<file path="src/rtl/fetch_stage_if.sv">
// Fetch-stage bus: instruction-memory port, redirect input from execute,
// and the valid/ready handshake towards the decoder.
interface fetch_stage_if;
    logic [31:0] imem_addr;
    logic [31:0] imem_inst;
    logic        redirect;
    logic [31:0] redirect_pc;
    logic        out_valid;
    logic        out_ready;
    logic [31:0] out_inst;
    logic [31:0] out_pc;
    logic        misalign_err;

    modport master (
        output imem_addr,
        output out_valid,
        output out_inst,
        output out_pc,
        output misalign_err,
        input  imem_inst,
        input  redirect,
        input  redirect_pc,
        input  out_ready
    );

    modport slave (
        input  imem_addr,
        input  out_valid,
        input  out_inst,
        input  out_pc,
        input  misalign_err,
        output imem_inst,
        output redirect,
        output redirect_pc,
        output out_ready
    );
endinterface

</file>
<file path="src/rtl/fetch_stage.sv">
// Instruction-fetch stage: owns the PC, queues fetched {pc, inst} pairs in a
// small FIFO for the decoder, and flushes the queue on execute redirects.
module fetch_stage #(
    parameter logic [31:0] RESET_PC = 32'h0000_0000,
    parameter int          DEPTH    = 2
) (
    input  logic          clk,
    input  logic          rst,
    fetch_stage_if.master bus
);
    localparam int          PW  = $clog2(DEPTH);
    localparam int          CW  = PW + 1;
    localparam logic [31:0] NOP = 32'h0000_0013;

    logic [31:0]   pc;
    logic [CW-1:0] count;
    logic [PW-1:0] rd_ptr;
    logic [PW-1:0] wr_ptr;
    logic          misalign;

    logic [31:0]   mem_pc   [DEPTH];
    logic [31:0]   mem_inst [DEPTH];

    logic          not_empty;
    logic          has_room;
    logic          valid;
    logic          push;
    logic          pop;

    // Redirect masks the head so no handshake can retire a flushed entry.
    assign not_empty = (count != '0);
    assign has_room  = (count < CW'(DEPTH));
    assign valid     = not_empty && !bus.redirect;
    assign pop       = valid && bus.out_ready;
    assign push      = !bus.redirect && (has_room || pop);

    // NOTE: sequential state uses non-blocking assignments so every register
    // samples the pre-edge values of its neighbours, independent of block order.
    always_ff @(posedge clk or posedge rst) begin
        if (rst) begin
            pc       <= RESET_PC;
            count    <= '0;
            rd_ptr   <= '0;
            wr_ptr   <= '0;
            misalign <= 1'b0;
        end else if (bus.redirect) begin
            pc     <= {bus.redirect_pc[31:2], 2'b00};
            count  <= '0;
            rd_ptr <= '0;
            wr_ptr <= '0;
            if (bus.redirect_pc[1:0] != 2'b00) begin
                misalign <= 1'b1;
            end
        end else begin
            if (push) begin
                pc     <= pc + 32'd4;
                wr_ptr <= wr_ptr + PW'(1);
            end
            if (pop) begin
                rd_ptr <= rd_ptr + PW'(1);
            end
            if (push && !pop) begin
                count <= count + CW'(1);
            end else if (pop && !push) begin
                count <= count - CW'(1);
            end
        end
    end

    // NOTE: FIFO storage carries no reset; the count gates every read, so stale
    // contents are never observed and the arrays can map onto plain registers/RAM.
    always_ff @(posedge clk) begin
        if (push) begin
            mem_pc[wr_ptr]   <= pc;
            mem_inst[wr_ptr] <= bus.imem_inst;
        end
    end

    // Outputs come only from stored state, never straight from imem_inst.
    assign bus.imem_addr    = pc;
    assign bus.out_valid    = valid;
    assign bus.out_inst     = not_empty ? mem_inst[rd_ptr] : NOP;
    assign bus.out_pc       = not_empty ? mem_pc[rd_ptr] : 32'h0000_0000;
    assign bus.misalign_err = misalign;
endmodule

</file>
<file path="src/flat_wrapper.sv">
// flat-port wrapper written by rule: the top's interface ports become plain ports
module fetch_stage_flat 
#(
    parameter logic [31:0] RESET_PC = 32'h0000_0000,
    parameter int          DEPTH    = 2
)
  (clk, rst, bus_imem_addr, bus_out_valid, bus_out_inst, bus_out_pc, bus_misalign_err, bus_imem_inst, bus_redirect, bus_redirect_pc, bus_out_ready);
  fetch_stage_if bus_i ();
  input  logic clk;
  input  logic rst;
  output wire logic [$bits(bus_i.imem_addr)-1:0] bus_imem_addr;
  output wire logic [$bits(bus_i.out_valid)-1:0] bus_out_valid;
  output wire logic [$bits(bus_i.out_inst)-1:0] bus_out_inst;
  output wire logic [$bits(bus_i.out_pc)-1:0] bus_out_pc;
  output wire logic [$bits(bus_i.misalign_err)-1:0] bus_misalign_err;
  input wire logic [$bits(bus_i.imem_inst)-1:0] bus_imem_inst;
  input wire logic [$bits(bus_i.redirect)-1:0] bus_redirect;
  input wire logic [$bits(bus_i.redirect_pc)-1:0] bus_redirect_pc;
  input wire logic [$bits(bus_i.out_ready)-1:0] bus_out_ready;
  assign bus_imem_addr = bus_i.imem_addr;
  assign bus_out_valid = bus_i.out_valid;
  assign bus_out_inst = bus_i.out_inst;
  assign bus_out_pc = bus_i.out_pc;
  assign bus_misalign_err = bus_i.misalign_err;
  assign bus_i.imem_inst = bus_imem_inst;
  assign bus_i.redirect = bus_redirect;
  assign bus_i.redirect_pc = bus_redirect_pc;
  assign bus_i.out_ready = bus_out_ready;
  fetch_stage #(.RESET_PC(RESET_PC), .DEPTH(DEPTH)) u_core (.clk(clk), .rst(rst), .bus(bus_i));
endmodule
</file>
<file path="config.mk">
export PLATFORM = ihp-sg13g2
export DESIGN_NAME = fetch_stage_flat
export DESIGN_NICKNAME = d
export VERILOG_FILES = /design/src/rtl/fetch_stage_if.sv /design/src/rtl/fetch_stage.sv /design/src/flat_wrapper.sv
export SDC_FILE = /design/constraint.sdc
export NUM_CORES = 1
export LEC_CHECK = 0
export ABC_AREA = 1
export BUFFER_PORTS_ARGS = -buffer_cell sg13g2_buf_2
export CAP_MARGIN = 5
export CORE_MARGIN = 22
export CORE_UTILIZATION = 50
export CTS_BUF_LIST = sg13g2_buf_16
export CTS_CLUSTER_DIAMETER = 30
export DETAILED_ROUTE_END_ITERATION = 10
export PLACE_DENSITY = 0.75
export SYNTH_ARGS = -nofsm -noshare
export SYNTH_HDL_FRONTEND = slang
export SYNTH_SLANG_ARGS = --single-unit
</file>
<file path="constraint.sdc">
create_clock -name clk -period 2.7 [get_ports clk]
set_input_delay 0.54 -clock clk [delete_from_list [all_inputs] [get_ports clk]]
set_output_delay 0.54 -clock clk [all_outputs]
set_load 0.05 [all_outputs]
</file>
==> results.tsv <==
stage	metric	value	unit
clocking	cts-root-buf	buf_16	
route	via_per_inst	5.34	
route	routed-wl-metal3	13300	microns
final_layout	final_common_cell	o21ai_1	
setup_path	criticalPathCategory	flop to flop	
clocking	clock_sinks	159	
final_layout	area_delta_synth_final	35.8	%
setup_path	cp.required	2.86	ns
route	dr.pass1.iters	4	
route	drt_iter0_markers	253	
power	p_leak	0.656	uW
clocking	cts_resized	0	
floorplanning	initial_core_util	50.9	%
setup_path	worstPathArrival	2.76	ns
setup_path	cp_max_fo	6	
power	ir_drop	5.35	mV
clocking	clk_pin_slew	0.02	ns
floorplanning	rows	43	
clocking	hold_buffers	0	
clocking	cts_tree	built	
route	route.metal4.wl	404	microns
clocking	clockBufferDepth	3	
floorplanning	die_w	209	microns
sta	maxSlewViolCount	0	
sta	hold-worst-slack	0.285	ns
status	status	finished with violations	
sta	finalSetupTns	0	ns
synth	ys_types	20	
setup_path	slowest_stage	dfrbpq_1	
route	ant_nets	0	
final_layout	layout_common_cells	o21ai_1 (200), nand2_1 (185), buf_2 (165)	
worst_hold_path	hold_path_class	flop to flop	
setup_path	startpoint_type	flop	
sta	period_minus_slack	2.60	ns
setup_path	cp-end-kind	flop	
route	post-route-drc-count	0	
route	via_count	6798	
clocking	cts-buffers-inserted	49	
sta	fmax	385	MHz
place	gp_congestion	0.564	
synth	ys_warn_count	1	
synth	ys_seq_area_share	57.0	%
floorplanning	io_pins	166	
power	p_per_area	460	mW/mm^2
grt	use_metal3	14.6	%
grt	grt_pass1_wl	45800	microns
setup_path	crit_chain	nand3_1 -> nor3_2 -> nand4_1 -> nor3_2 -> nand4_1 -> nor3_2 -> nand4_1 -> nor3_2 -> nand4_1 -> buf_2 -> nor3_2 -> buf_8 -> nand3_1 -> nand2_1 -> nand3_1 -> nand2_1	
sta	setup_violations	0	
clocking	worstSkewPairLatency	0.29	ns
sta	drv_fanout	1	
floorplanning	coreArea	0.0268	sq mm
synth	synth_area	0.0137	sq mm
place	io_buffers	161	
final_layout	final_layout_size_suffix_gt1_share	17.4	%
grt	antenna_found_initial	0	
final_layout	final_nets	1342	
setup_path	cpLargestDelayFamily	simple AND/OR/NAND/NOR gates	
place	place_hpwl	22100	microns
floorplanning	tap-cell-count	0	
flow_run	cap_violations	0	
grt	grt_pass1_vias	7017	
final_layout	diodes	0	
floorplanning	die_area	0.0438	sq mm
grt	grt_max_degree	17	
place	place_ws	-0.00576	ns
sta	relSlewSlack	85.0	%
grt	grtUsageTotal	8.87	%
setup_path	cpPeakStageDelay	0.23	ns
sta	tightest_slew	0.376	ns
floorplanning	die_h	209	microns
sta	finClkSkew	0.00711	ns
route	wl_per_cell	22.9	microns
route	wl_metal2	15500	microns
sta	fin_ws	0.104	ns
clocking	htreeDepth	5	
grt	grt_overflow	0	
setup_path	worst-path-buf-inv	2	
setup_path	path_common_cell	nor3_2	
sta	fin_crit_sh	96.2	%
route	drt_wl_total	29200	microns
synth	synth.avg_cell_area	15.2	sq um
sta	hold_violations	0	
grt	grtUsagemetal2	21.6	%
grt	metal4_usage	0	%
grt	busiest_layer	Metal2	
synth	ys_ff_latch	159	
status	violations	fanout limit	
synth	synth_cells	899	
through the flow:
stage / util [%] / instance area [sq um] / total power [uW] / std cells
after detailed placement: 60.5 / 16200 / 4990 / 1214
after global placement: 60.5 / 16200 / 4960 / 1214
final: 69.1 / 18600 / 8540 / 1273
after CTS: 68.8 / 18500 / 8570 / 1265
after floorplan: - / 14600 / 4620 / 1025
after global routing: 69.1 / 18600 / 8820 / 1273
worst reg2reg max path: stages (launching register included):
cell,delay (ns)
dfrbpq_1,0.23
nand3_1,0.14
nor3_2,0.13
nand4_1,0.20
nor3_2,0.18
nand4_1,0.21
nor3_2,0.19
nand4_1,0.21
nor3_2,0.19
nand4_1,0.17
buf_2,0.14
nor3_2,0.11
buf_8,0.11
nand3_1,0.09
nand2_1,0.05
nand3_1,0.07
nand2_1,0.04
logic make-up after synthesis:
kind of cell    synth area share (%)
xor+xnor                       0.744
simple gates                    15.0
buf+inv                         8.56
flops                           57.0
other cells                    0.106
compound gates                  18.6
flip-flops by register name, indices dropped and copies added, names as in the netlist:
name                     cells
u_core.wr_ptr                1
u_core.bus.imem_addr        30
u_core.mem_pc               60
u_core.bus.misalign_err      1
u_core.mem_inst             64
u_core.count                 2
u_core.rd_ptr                1
layer usage:
metal,vias to the layer above,part of all wire (%)
Metal5,-,0
Metal4,0,1.4
Metal3,86,46
Metal2,3049,53
Metal1,3663,-
cells in the mapped netlist (all sizes together):
cell type | count | area (sq um)
o21ai | 200 | 1810
nand2 | 186 | 1350
dfrbpq | 159 | 7790
inv | 131 | 713
a21oi | 65 | 590
buf | 62 | 457
nand3 | 35 | 318
nor2 | 18 | 131
a22oi | 13 | 141
nor3 | 9 | 118
xnor2 | 7 | 102
nand4 | 5 | 54.4
nand2b | 3 | 27.2
nand3b | 2 | 25.4
nor2b | 2 | 18.1
tiehi | 1 | 7.26
tielo | 1 | 7.26
final timing paths:
kind | start | to | slack, ns | cells past startpoint
setup / recovery | u_core.bus.imem_addr[4] | u_core.bus.imem_addr[31] | 0.10 | 16
hold / removal | u_core.mem_inst[1][30] | u_core.mem_inst[1][30] | 0.28 | 2
min in group asynchronous | rst | u_core.bus.imem_addr[13] | 0.65 | 2
setup reg to reg | u_core.bus.imem_addr[4] | u_core.bus.imem_addr[31] | 0.10 | 16
hold reg to reg | u_core.mem_inst[1][30] | u_core.mem_inst[1][30] | 0.28 | 2
max in group asynchronous | rst | u_core.bus.imem_addr[3] | 1.61 | 4
area by class of cell:
cell class | instances | area [sq um]
fillers | 1288 | 8280
flip-flops and latches | 159 | 7790
multi-input cells | 545 | 4690
clock buffers | 49 | 2220
repair buffers | 260 | 2200
tie cells | 128 | 929
inverters | 131 | 713
clock inverters | 1 | 5.44
repair_timing:
action / CTS / global route
pin swaps: 2 / 5
setup endpoints to repair: 3 / 6
cloned: 0 / 0
setup buffers: 1 / 8
endpoints found under the hold margin: 0 / 0
power by group:
group	switching [uW]	internal (uW)	total (uW)
registers	156	3710	3870
logic	789	328	1120
clock network	924	2630	3550
Note: power is estimated with default switching activity, not from simulation.
